$ cat config.mk
export PLATFORM = asap7
export DESIGN_NAME = pfe_sched_flat
export DESIGN_NICKNAME = d
export VERILOG_FILES = /design/src/rtl/pf_sched_pkg.sv /design/src/rtl/pfe_sched_if.sv /design/src/rtl/pf_sched_fifo.sv /design/src/rtl/pfe_sched.sv /design/src/flat_wrapper.sv
export SDC_FILE = /design/constraint.sdc
export NUM_CORES = 1
export LEC_CHECK = 0
export ABC_AREA = 1
export ABC_CLOCK_PERIOD_IN_PS = 420
export BUFFER_PORTS_ARGS = -buffer_cell BUFx2_ASAP7_75t_R
export CORE_MARGIN = 1.2
export CORE_UTILIZATION = 40
export CORNER = BC
export DETAILED_ROUTE_END_ITERATION = 7
export GPL_ROUTABILITY_DRIVEN = 0
export PLACE_DENSITY = 0.59
export SKIP_CTS_REPAIR_TIMING = 1
export SYNTH_ARGS = -nofsm -noshare
export SYNTH_HDL_FRONTEND = slang
export SYNTH_SLANG_ARGS = --single-unit
$ cat constraint.sdc
# times in ps, capacitances in fF
create_clock -name clk -period 420 [get_ports clk]
set_input_delay 105 -clock clk [delete_from_list [all_inputs] [get_ports clk]]
set_output_delay 105 -clock clk [all_outputs]
set_load 2 [all_outputs]
$ cat src/rtl/pf_sched_pkg.sv
// Shared types, default parameters and op-field helpers for the prefetch scheduler.
package pf_sched_pkg;

   typedef enum logic {
      PF_LVL_DC = 1'b0,
      PF_LVL_L2 = 1'b1
   } pf_lvl_e;

   localparam int unsigned PF_NPIPES        = 2;
   localparam int unsigned PF_OP_W          = 128;
   localparam int unsigned PF_LINE_LSB      = 6;
   localparam int unsigned PF_LINE_W        = 44;
   localparam int unsigned PF_LEVEL_BIT     = 127;
   localparam int unsigned PF_QDEPTH        = 4;
   localparam int unsigned PF_TOK_MAX       = 8;
   localparam int unsigned PF_REFILL_PERIOD = 4;

   // Widest op the helpers accept; callers zero-extend into it.
   localparam int unsigned PF_OP_W_MAX      = 256;

   // Line address field of an op (w must be below 64).
   function automatic logic [63:0] pf_line(input logic [PF_OP_W_MAX-1:0] op,
                                           input int unsigned lsb,
                                           input int unsigned w);
      return 64'(op >> lsb) & ((64'd1 << w) - 64'd1);
   endfunction

   // Destination pipe: low line-address bits (npipes is a power of two).
   function automatic logic [7:0] pf_pipe(input logic [63:0] line,
                                          input int unsigned npipes);
      return 8'(line & 64'(npipes - 1));
   endfunction

endpackage

$ cat src/rtl/pfe_sched_if.sv
// Valid/retry channels of the scheduler: op input plus per-pipe DC and L2 request outputs.
interface pfe_sched_if
   import pf_sched_pkg::*;
#(
   parameter int unsigned NPIPES = PF_NPIPES,
   parameter int unsigned OP_W   = PF_OP_W
);
   logic                     in_valid;
   logic                     in_retry;
   logic [OP_W-1:0]          in_op;
   logic [NPIPES-1:0]        dc_req_valid;
   logic [NPIPES-1:0]        dc_req_retry;
   logic [NPIPES*OP_W-1:0]   dc_req;
   logic [NPIPES-1:0]        l2_req_valid;
   logic [NPIPES-1:0]        l2_req_retry;
   logic [NPIPES*OP_W-1:0]   l2_req;

   modport master (
      output in_valid, in_op, dc_req_retry, l2_req_retry,
      input  in_retry, dc_req_valid, dc_req, l2_req_valid, l2_req
   );

   modport slave (
      input  in_valid, in_op, dc_req_retry, l2_req_retry,
      output in_retry, dc_req_valid, dc_req, l2_req_valid, l2_req
   );
endinterface

$ cat src/rtl/pf_sched_fifo.sv
// Input op FIFO with flush and a registered occupancy count.
module pf_sched_fifo #(
   parameter int unsigned DEPTH = 4,
   parameter int unsigned WIDTH = 128
) (
   input  logic                       clk,
   input  logic                       reset,
   input  logic                       push,
   input  logic                       pop,
   input  logic                       flush,
   input  logic [WIDTH-1:0]           din,
   output logic [WIDTH-1:0]           dout,
   output logic                       full,
   output logic                       empty,
   output logic [$clog2(DEPTH):0]     count
);
   localparam int unsigned AW = $clog2(DEPTH);

   logic [WIDTH-1:0] mem [DEPTH];
   logic [AW-1:0]    wr_ptr;
   logic [AW-1:0]    rd_ptr;
   logic             do_push;
   logic             do_pop;

   assign full    = (count == (AW+1)'(DEPTH));
   assign empty   = (count == '0);
   assign do_push = push && !full && !flush;
   assign do_pop  = pop && !empty && !flush;
   assign dout    = mem[rd_ptr];

   // Storage write; contents need no reset since count gates visibility.
   always_ff @(posedge clk) begin
      if (do_push) mem[wr_ptr] <= din;
   end

   // Pointers and count; flush wins over any push/pop in the same cycle.
   always_ff @(posedge clk) begin
      if (reset || flush) begin
         wr_ptr <= '0;
         rd_ptr <= '0;
         count  <= '0;
      end else begin
         if (do_push) wr_ptr <= wr_ptr + 1'b1;
         if (do_pop)  rd_ptr <= rd_ptr + 1'b1;
         count <= count + (AW+1)'(do_push) - (AW+1)'(do_pop);
      end
   end
endmodule

$ cat src/rtl/pfe_sched.sv
// Prefetch dispatch scheduler: queues ops, drops per-level back-to-back duplicate
// lines, rate-limits each level with a token bucket and steers ops to per-pipe staging.
module pfe_sched
   import pf_sched_pkg::*;
#(
   parameter int unsigned NPIPES        = PF_NPIPES,
   parameter int unsigned OP_W          = PF_OP_W,
   parameter int unsigned LINE_LSB      = PF_LINE_LSB,
   parameter int unsigned LINE_W        = PF_LINE_W,
   parameter int unsigned LEVEL_BIT     = PF_LEVEL_BIT,
   parameter int unsigned QDEPTH        = PF_QDEPTH,
   parameter int unsigned TOK_MAX       = PF_TOK_MAX,
   parameter int unsigned REFILL_PERIOD = PF_REFILL_PERIOD
) (
   input  logic        clk,
   input  logic        reset,
   input  logic        sched_enable,
   input  logic        flush,
   pfe_sched_if.slave  bus,
   output logic [15:0] stat_dispatched,
   output logic [15:0] stat_dropped
);
   localparam int unsigned PIPE_W = $clog2(NPIPES);
   localparam int unsigned TOK_W  = $clog2(TOK_MAX + 1);
   localparam int unsigned RC_W   = (REFILL_PERIOD > 1) ? $clog2(REFILL_PERIOD) : 1;
   localparam int unsigned CNT_W  = $clog2(QDEPTH) + 1;

   logic [OP_W-1:0]   head;
   logic              fifo_empty;
   logic              fifo_full;
   logic              fifo_push;
   logic              fifo_pop;
   logic [CNT_W-1:0]  fifo_count;

   logic [LINE_W-1:0] line;
   logic [PIPE_W-1:0] pipe;
   logic              lvl_bit;
   pf_lvl_e           lvl;

   logic              head_ok;
   logic              dup;
   logic              chan_free;
   logic              disp;

   logic [NPIPES-1:0] stg_vld    [2];
   logic [OP_W-1:0]   stg_op     [2][NPIPES];
   logic [NPIPES-1:0] chan_retry [2];
   logic [NPIPES-1:0] xfer       [2];
   logic [NPIPES-1:0] load       [2];
   logic [1:0]        consume;

   logic [TOK_W-1:0]  tok [2];
   logic [RC_W-1:0]   ref_cnt;
   logic              refill;

   logic [LINE_W-1:0] last_line [2];
   logic [1:0]        last_vld;

   pf_sched_fifo #(
      .DEPTH (QDEPTH),
      .WIDTH (OP_W)
   ) u_fifo (
      .clk   (clk),
      .reset (reset),
      .push  (fifo_push),
      .pop   (fifo_pop),
      .flush (flush),
      .din   (bus.in_op),
      .dout  (head),
      .full  (fifo_full),
      .empty (fifo_empty),
      .count (fifo_count)
   );

   // in_retry depends only on the registered count, never on downstream retry.
   assign bus.in_retry = (fifo_count == CNT_W'(QDEPTH));
   assign fifo_push    = bus.in_valid && !fifo_full;
   assign fifo_pop     = dup || disp;

   assign line    = LINE_W'(pf_line(PF_OP_W_MAX'(head), LINE_LSB, LINE_W));
   assign pipe    = PIPE_W'(pf_pipe(64'(line), NPIPES));
   assign lvl_bit = head[LEVEL_BIT];
   assign lvl     = pf_lvl_e'(lvl_bit);
   assign refill  = (ref_cnt == RC_W'(REFILL_PERIOD - 1));

   // Per-channel transfer detection from staging valid and downstream retry.
   always_comb begin
      chan_retry[PF_LVL_DC] = bus.dc_req_retry;
      chan_retry[PF_LVL_L2] = bus.l2_req_retry;
      for (int unsigned l = 0; l < 2; l++) xfer[l] = stg_vld[l] & ~chan_retry[l];
   end

   // Head decision: duplicate drop beats dispatch; anything else stalls in order.
   always_comb begin
      head_ok   = !fifo_empty && sched_enable;
      dup       = head_ok && last_vld[lvl] && (line == last_line[lvl]);
      chan_free = !stg_vld[lvl][pipe] || xfer[lvl][pipe];
      disp      = head_ok && !dup && chan_free && (tok[lvl] != '0);
      consume   = '0;
      load[0]   = '0;
      load[1]   = '0;
      if (disp) begin
         consume[lvl_bit]    = 1'b1;
         load[lvl_bit][pipe] = 1'b1;
      end
   end

   // Drive the packed request buses from the staging registers.
   always_comb begin
      bus.dc_req_valid = stg_vld[PF_LVL_DC];
      bus.l2_req_valid = stg_vld[PF_LVL_L2];
      bus.dc_req       = '0;
      bus.l2_req       = '0;
      for (int unsigned p = 0; p < NPIPES; p++) begin
         bus.dc_req[p*OP_W +: OP_W] = stg_op[PF_LVL_DC][p];
         bus.l2_req[p*OP_W +: OP_W] = stg_op[PF_LVL_L2][p];
      end
   end

   // Staging registers: a load in the same cycle as a transfer keeps valid high.
   always_ff @(posedge clk) begin
      for (int unsigned l = 0; l < 2; l++) begin
         for (int unsigned p = 0; p < NPIPES; p++) begin
            if (reset) begin
               stg_vld[l][p] <= 1'b0;
               stg_op[l][p]  <= '0;
            end else if (load[l][p]) begin
               stg_vld[l][p] <= 1'b1;
               stg_op[l][p]  <= head;
            end else if (xfer[l][p]) begin
               stg_vld[l][p] <= 1'b0;
            end
         end
      end
   end

   // Token buckets with a shared refill tick; refill plus consume leaves a bucket unchanged.
   always_ff @(posedge clk) begin
      if (reset) begin
         ref_cnt <= '0;
         for (int unsigned l = 0; l < 2; l++) tok[l] <= TOK_W'(TOK_MAX);
      end else begin
         ref_cnt <= refill ? '0 : ref_cnt + 1'b1;
         for (int unsigned l = 0; l < 2; l++) begin
            if (consume[l] && !refill)
               tok[l] <= tok[l] - 1'b1;
            else if (refill && !consume[l] && tok[l] != TOK_W'(TOK_MAX))
               tok[l] <= tok[l] + 1'b1;
         end
      end
   end

   // Duplicate filter state and saturating statistics.
   always_ff @(posedge clk) begin
      if (reset) begin
         last_vld        <= '0;
         last_line[0]    <= '0;
         last_line[1]    <= '0;
         stat_dispatched <= '0;
         stat_dropped    <= '0;
      end else begin
         if (disp) begin
            last_line[lvl_bit] <= line;
            last_vld[lvl_bit]  <= 1'b1;
         end
         if (disp && stat_dispatched != '1) stat_dispatched <= stat_dispatched + 16'd1;
         if (dup && stat_dropped != '1)     stat_dropped    <= stat_dropped + 16'd1;
      end
   end
endmodule

$ cat src/flat_wrapper.sv
// flat-port wrapper written by rule: the top's interface ports become plain ports
module pfe_sched_flat import pf_sched_pkg::*;
#(
   parameter int unsigned NPIPES        = PF_NPIPES,
   parameter int unsigned OP_W          = PF_OP_W,
   parameter int unsigned LINE_LSB      = PF_LINE_LSB,
   parameter int unsigned LINE_W        = PF_LINE_W,
   parameter int unsigned LEVEL_BIT     = PF_LEVEL_BIT,
   parameter int unsigned QDEPTH        = PF_QDEPTH,
   parameter int unsigned TOK_MAX       = PF_TOK_MAX,
   parameter int unsigned REFILL_PERIOD = PF_REFILL_PERIOD
)
  (clk, reset, sched_enable, flush, stat_dispatched, stat_dropped, bus_in_valid, bus_in_op, bus_dc_req_retry, bus_l2_req_retry, bus_in_retry, bus_dc_req_valid, bus_dc_req, bus_l2_req_valid, bus_l2_req);
  pfe_sched_if #(.NPIPES(NPIPES), .OP_W(OP_W)) bus_i ();
  input  logic clk;
  input  logic reset;
  input  logic sched_enable;
  input  logic flush;
  output logic [15:0] stat_dispatched;
  output logic [15:0] stat_dropped;
  input wire logic [$bits(bus_i.in_valid)-1:0] bus_in_valid;
  input wire logic [$bits(bus_i.in_op)-1:0] bus_in_op;
  input wire logic [$bits(bus_i.dc_req_retry)-1:0] bus_dc_req_retry;
  input wire logic [$bits(bus_i.l2_req_retry)-1:0] bus_l2_req_retry;
  output wire logic [$bits(bus_i.in_retry)-1:0] bus_in_retry;
  output wire logic [$bits(bus_i.dc_req_valid)-1:0] bus_dc_req_valid;
  output wire logic [$bits(bus_i.dc_req)-1:0] bus_dc_req;
  output wire logic [$bits(bus_i.l2_req_valid)-1:0] bus_l2_req_valid;
  output wire logic [$bits(bus_i.l2_req)-1:0] bus_l2_req;
  assign bus_i.in_valid = bus_in_valid;
  assign bus_i.in_op = bus_in_op;
  assign bus_i.dc_req_retry = bus_dc_req_retry;
  assign bus_i.l2_req_retry = bus_l2_req_retry;
  assign bus_in_retry = bus_i.in_retry;
  assign bus_dc_req_valid = bus_i.dc_req_valid;
  assign bus_dc_req = bus_i.dc_req;
  assign bus_l2_req_valid = bus_i.l2_req_valid;
  assign bus_l2_req = bus_i.l2_req;
  pfe_sched #(.NPIPES(NPIPES), .OP_W(OP_W), .LINE_LSB(LINE_LSB), .LINE_W(LINE_W), .LEVEL_BIT(LEVEL_BIT), .QDEPTH(QDEPTH), .TOK_MAX(TOK_MAX), .REFILL_PERIOD(REFILL_PERIOD)) u_core (.clk(clk), .reset(reset), .sched_enable(sched_enable), .flush(flush), .bus(bus_i), .stat_dispatched(stat_dispatched), .stat_dropped(stat_dropped));
endmodule
# [After elaboration in Yosys (flattened, before gate mapping)]
# Memories as Yosys holds them, arrays and structs flattened. A register that Yosys moved wholly into a read port is not among the register bits.
# Index checks and enable logic that the tools add are counted.
# W data, S select, Z words.
[word_totals] reg_bits=43 mem_bits_rw=1124 inputBits=137 out_inout_bits=549 memories=5
[memory_table] name="u_core.stg_op" depth=2 width=256 read_ports=2 rd_ports_with_merged_regs=0 wr=2 line="pfe_sched.sv:46" text="logic [OP_W-1:0] stg_op [2][NPIPES];"
[memory_table] name="u_core.u_fifo.mem" depth=4 width=128 read_ports=1 rd_ports_with_merged_regs=1 wr=1 line="pf_sched_fifo.sv:19" text="logic [WIDTH-1:0] mem [DEPTH];"
[memory_table] name="u_core.last_line" depth=2 width=44 read_ports=1 rd_ports_with_merged_regs=0 wr=2 line="pfe_sched.sv:56" text="logic [LINE_W-1:0] last_line [2];"
[memory_table] name="u_core.tok" depth=2 width=4 read_ports=3 rd_ports_with_merged_regs=0 wr=2 line="pfe_sched.sv:52" text="logic [TOK_W-1:0] tok [2];"
[memory_table] name="u_core.stg_vld" depth=2 width=2 read_ports=3 rd_ports_with_merged_regs=0 wr=2 line="pfe_sched.sv:45" text="logic [NPIPES-1:0] stg_vld [2];"
[op_classes] add_sub_neg=11 magnitude_cmp=6 eq_ne=7 muxes=87 bitwise_logic=22 n_reduce_logical=37
[op_table] op="$mux W128" count=4
[op_table] op="$mux W1" count=67
[op_table] op="$eq A44 B44 Y1" count=1
[op_table] op="$mux W44" count=1
[op_table] op="$reduce_or A44 Y1" count=1
[op_table] op="$add A16 B1 Y16 const B" count=2
[op_table] op="$ne A16 B16 Y1 const B" count=2
[op_table] op="$logic_and A1 B1 Y1" count=22
[op_table] op="$mux W4" count=5
[op_table] op="$or A1 B1 Y1" count=16
[op_table] op="$mux W2" count=7
[op_table] op="$add A4 B1 Y4 const B" count=2
[op_table] op="$logic_not A1 Y1" count=8
[op_table] op="$ne A4 B4 Y1 const B" count=2
[op_table] op="$sub A4 B1 Y4 const B" count=2
[op_table] op="$add A2 B1 Y2 const B" count=3
[op_table] op="$and A2 B2 Y2" count=2
[op_table] op="$lt A1 B2 Y1 const B" count=2
[op_table] op="$not A2 Y2" count=2
[op_table] op="$reduce_bool A4 Y1" count=1
[op_table] op="$add A3 B1 Y3" count=1
[op_table] op="$eq A3 B3 Y1 const B" count=1
[op_table] op="$logic_not A3 Y1" count=1
[op_table] op="$logic_or A1 B1 Y1" count=3
[op_table] op="10 further kinds" count=12

# [Longest topological paths before layout]
[logic_depth] word_depth=19 mapped_depth=23

# [Modules after synthesis]
# From an unflattened synthesis, not the netlist that was laid out.
[unflattened] hier_cells=5389 area_unflattened_um2=729.802
[by_module_without_submodules] mod="pfe_sched" instances=1 cells_per_inst=2949 area_per_inst_um2=396.343 seq_area_each_um2=188.957
[by_module_without_submodules] mod="pf_sched_fifo" instances=1 cells_per_inst=2440 area_per_inst_um2=333.459 seq_area_each_um2=151.924

# [Least setup slack after synthesis]
# OpenSTA, ideal clock, no wires.
[synth_timing] path_type="register to register" start="reg (tool-made name)" end="mem u_core.tok[0][2] (netlist bit)" setup_time_ps=10.7 arrival_ps=397.5 required_time_ps=409.3 setup_slack_ps=11.8 path_stages_with_launch=24 n_path_buf=6 path_cell_list="DFFHQNx1 BUFx6f INVx5 BUFx6f OAI21x1 BUFx3 BUFx3 BUFx3 BUFx4f AOI21x1 OAI21x1 NAND2x1 NOR2x1 NAND2x1 NOR2x1 NAND2x1 NOR2x1 AOI21x1 AOI21x1 FAx1 XNOR2x2 AND2x2 AOI21x1 OAI21x1"
[synth_lines] item="to (decl)" line="pfe_sched.sv:52"

==> metrics.yaml <==
sta:
  setup_viol: 3
  rsz0062_at_grt: "true"
  fin_skew_ps: 12.6
  min_period_ps: 421
  fin_crit_sh: 1.00
  finalHoldViolations: 0
  fin_ws_ps: -0.982
  worstMarginPinSlew_ps: 233
  max-slew-margin-rel: 0.271
  holdWs_ps: 34.5
  setup_tns_ps: -1.45
  finalMaxSlewViolations: 0
  fmax_mhz: 2380
die:
  core_um2: 1900
  io-pin-count: 686
  initial_core_util: 0.404
  die_area_um2: 2140
  rows: 161
  die_h_um: 46.3
  die_w_um: 46.3
synth:
  synthArstFlopShare: 0
  synth_cell_types: 38
  synth_top_cell_area_share: 0.443
  yosys-top-cells-area: "DFFHQNx1 (44%), NOR2x1 (11%), AO21x1 (7.4%)"
  synth_cells: 6082
  ys_ff_latch: 1169
  synth_fp_nets: 6221
  ys.warnings.count: 1
  yosysTopAreaCell: "DFFHQNx1"
  ys.flop_type: "DFFHQNx1"
  netlist_area_um2: 770
  yosysSeqAreaShare: 0.443
  syn_area_per_cell_um2: 0.127
setup_path:
  r2r-end: "u_core.stg_op[1][160]"
  path_cells: "BUFx6f > BUFx6f > OAI21x1 > NOR2x2 > BUFx6f > OAI21x1 > BUFx3 > NAND3x1 > NAND2x1 > NOR2x1 > NAND2x1 > NOR2x1 > NAND3x1 > OAI21x1 > NOR2x2 > BUFx3 > AO21x2 > BUFx3 > BUFx6f > BUFx6f > NOR2x1 > AO21x1"
  worst-path-buf-inv: 8
  cp_slowest_cell: "DFFHQNx2"
  required_ps: 497
  cp-end-kind: "flop"
  critPathTopFamily: "buffers and inverters"
  cp_common_cell: "BUFx6f"
  worstSetupStartpointType: "flop"
  path_max_fanout: 18
  cp_slowest_stage_delay_ps: 43
  r2r_cells: 22
  rrSetupSlack_ps: -1
  critical_path.endpoint: "u_core.stg_op[1][160]"
  critical_path_class: "flop to flop"
  cp.depth: 22
  cp.arrival_ps: 498
route:
  drt_pass1_iterations: 7
  drcViolationCount: 0
  vias: 53758
  drt_iter0_drc: 788
  drtAntennaViolNets: 0
  vias_per_cell: 7.25
  wl_mm: 20.3
  wl_per_cell_um: 2.74
hold_path:
  hold_path.class: "flop to flop"
global_route:
  grt_pass1_wl_mm: 29.2
  grt_max_degree: 114
  grt_pass1_vias: 47639
  grt_overflow_total: 0
  track_usage: 0.109
clocking:
  clk_latency_ps: 84
  clkTransAtPathRegs_ps: 14
  cts-root-buf: "BUFx16f"
  h-tree-depth: 2
  cts_buffers: 61
  cts.sinks: 1169
  cts_max_path_buffers: 3
  cts_tree: "done"
final_layout:
  fin_cells: 7411
  final_common_cell: "DFFHQNx1"
  area_growth_syn_to_layout_pct: 16.8
  fill_cells: 9708
  post-route-util: 0.473
  mostFrequentLayoutCells: "DFFHQNx1 (1167), INVx1 (1087), NOR2x1 (934), BUFx2 (690), AO21x1 (644)"
  nets: 7097
  diodes: 0
  drive_gt1_frac: 0.263
placement:
  dp_cells: 7238
  pre_cts_ws_ps: 0.299
  io_buffers: 685
  place_hpwl_mm: 15.5
power:
  leakage_nw: 605
  ir_worst_vdd_v: 0.00573
  power.density_nw_per_um2: 11700
job:
  maxCapViolCount: 0
outcome:
  status: "finished with violations"
  violations: "setup timing"
cell families (layout without fill, tap and decap cells):
logic type	count (synthesis)	count (layout)	synth area share
buffers and inverters	1478	2404	0.104
AO/OA/AOI/OAI	1884	1884	0.270
XOR/XNOR	20	20	0.00417
AND/OR/NAND/NOR	1529	1529	0.178
adder cells (fa/ha/maj)	2	2	0.000530
flip-flops	1169	1169	0.443
Yosys cell counts, types with 3 or more instances:
cell and number:
AND2x2 26, OR3x1 3, OAI21x1 265, NOR3x1 6, BUFx4f 12, NAND2x1 459
NAND3x1 30, NOR2x2 9, AO21x1 648, OR4x1 6, NOR2x1 946, BUFx6f 21
OAI22x1 273, BUFx3 54, AND3x1 27, AOI211x1 6, OA22x2 85, AO22x1 86
AOI21x1 163, AND4x1 6, INVx2 8, OR2x2 8, BUFx12f 8, INVx1 1090
DFFHQNx1 1169, BUFx2 283, XOR2x2 18, OA21x2 352
cell type report:
type / instances / area (um^2) / share of cell area
clock inverters: 30 / 5.66 / 0.00629
repair buffers: 1191 / 111 / 0.124
well taps: 403 / 11.8 / 0.0131
multi-input cells: 3435 / 350 / 0.389
flip-flops and latches: 1169 / 341 / 0.379
inverters: 1100 / 48.5 / 0.0539
clock buffers: 83 / 31.4 / 0.0349
per-layer routing:
metal | wire length (um) | track usage | vias up
M7 | 0 | 0 | -
M6 | 10 | 0.000568 | 2
M5 | 810 | 0.0279 | 8
M4 | 1590 | 0.0262 | 542
M3 | 9380 | 0.212 | 2492
M2 | 8490 | 0.265 | 29713
M1 | - | - | 21001
flip-flops by register name, indices dropped and copies added (netlist names), named ones only:
| name | flops |
|---|---|
| u_core.last_line | 88 |
| u_core.last_vld | 2 |
| u_core.ref_cnt | 2 |
| u_core.stat_dispatched | 16 |
| u_core.stat_dropped | 16 |
| u_core.stg_op | 512 |
| u_core.stg_vld | 4 |
| u_core.tok | 8 |
| u_core.u_fifo.count | 3 |
| u_core.u_fifo.mem | 512 |
| u_core.u_fifo.rd_ptr | 2 |
| u_core.u_fifo.wr_ptr | 2 |
per-stage QoR:
step	area [um^2]	total power, W
global route	900	0.0108
finish	900	0.0106
detailed placement	849	0.00666
CTS	886	0.0106
global placement	849	0.00666
floorplan	770	0.00620
worst min-delay path by stage:
stage,to,depth (start not counted),slack (ps),start
after floorplan,u_core.stg_op[0][128],1,33,u_core.stg_op[0][128]
after global placement,u_core.stg_op[0][123],1,34,u_core.stg_op[0][123]
after detailed placement,u_core.stg_op[0][26],1,34,u_core.stg_op[0][26]
after CTS,u_core.u_fifo.mem[2][73],2,21,bus_in_op[73]
after global routing,u_core.u_fifo.mem[0][75],2,29,bus_in_op[75]
final,u_core.stg_op[0][229],1,34,u_core.stg_op[0][229]
power breakdown:
part           switching, W  internal, W  total, W
sequential         0.000175      0.00461   0.00478
clock               0.00166      0.00233   0.00399
combinational      0.000996     0.000794   0.00179
worst register-to-register path: cells and delay by family, from the launching register on:
family,cells,stage delay [ps]
AOI/OAI and AO/OA,5,99
buffers and inverters,8,156
DFF,1,43
and+or+nand+nor,9,120
Note: power is estimated with default switching activity, not from simulation.
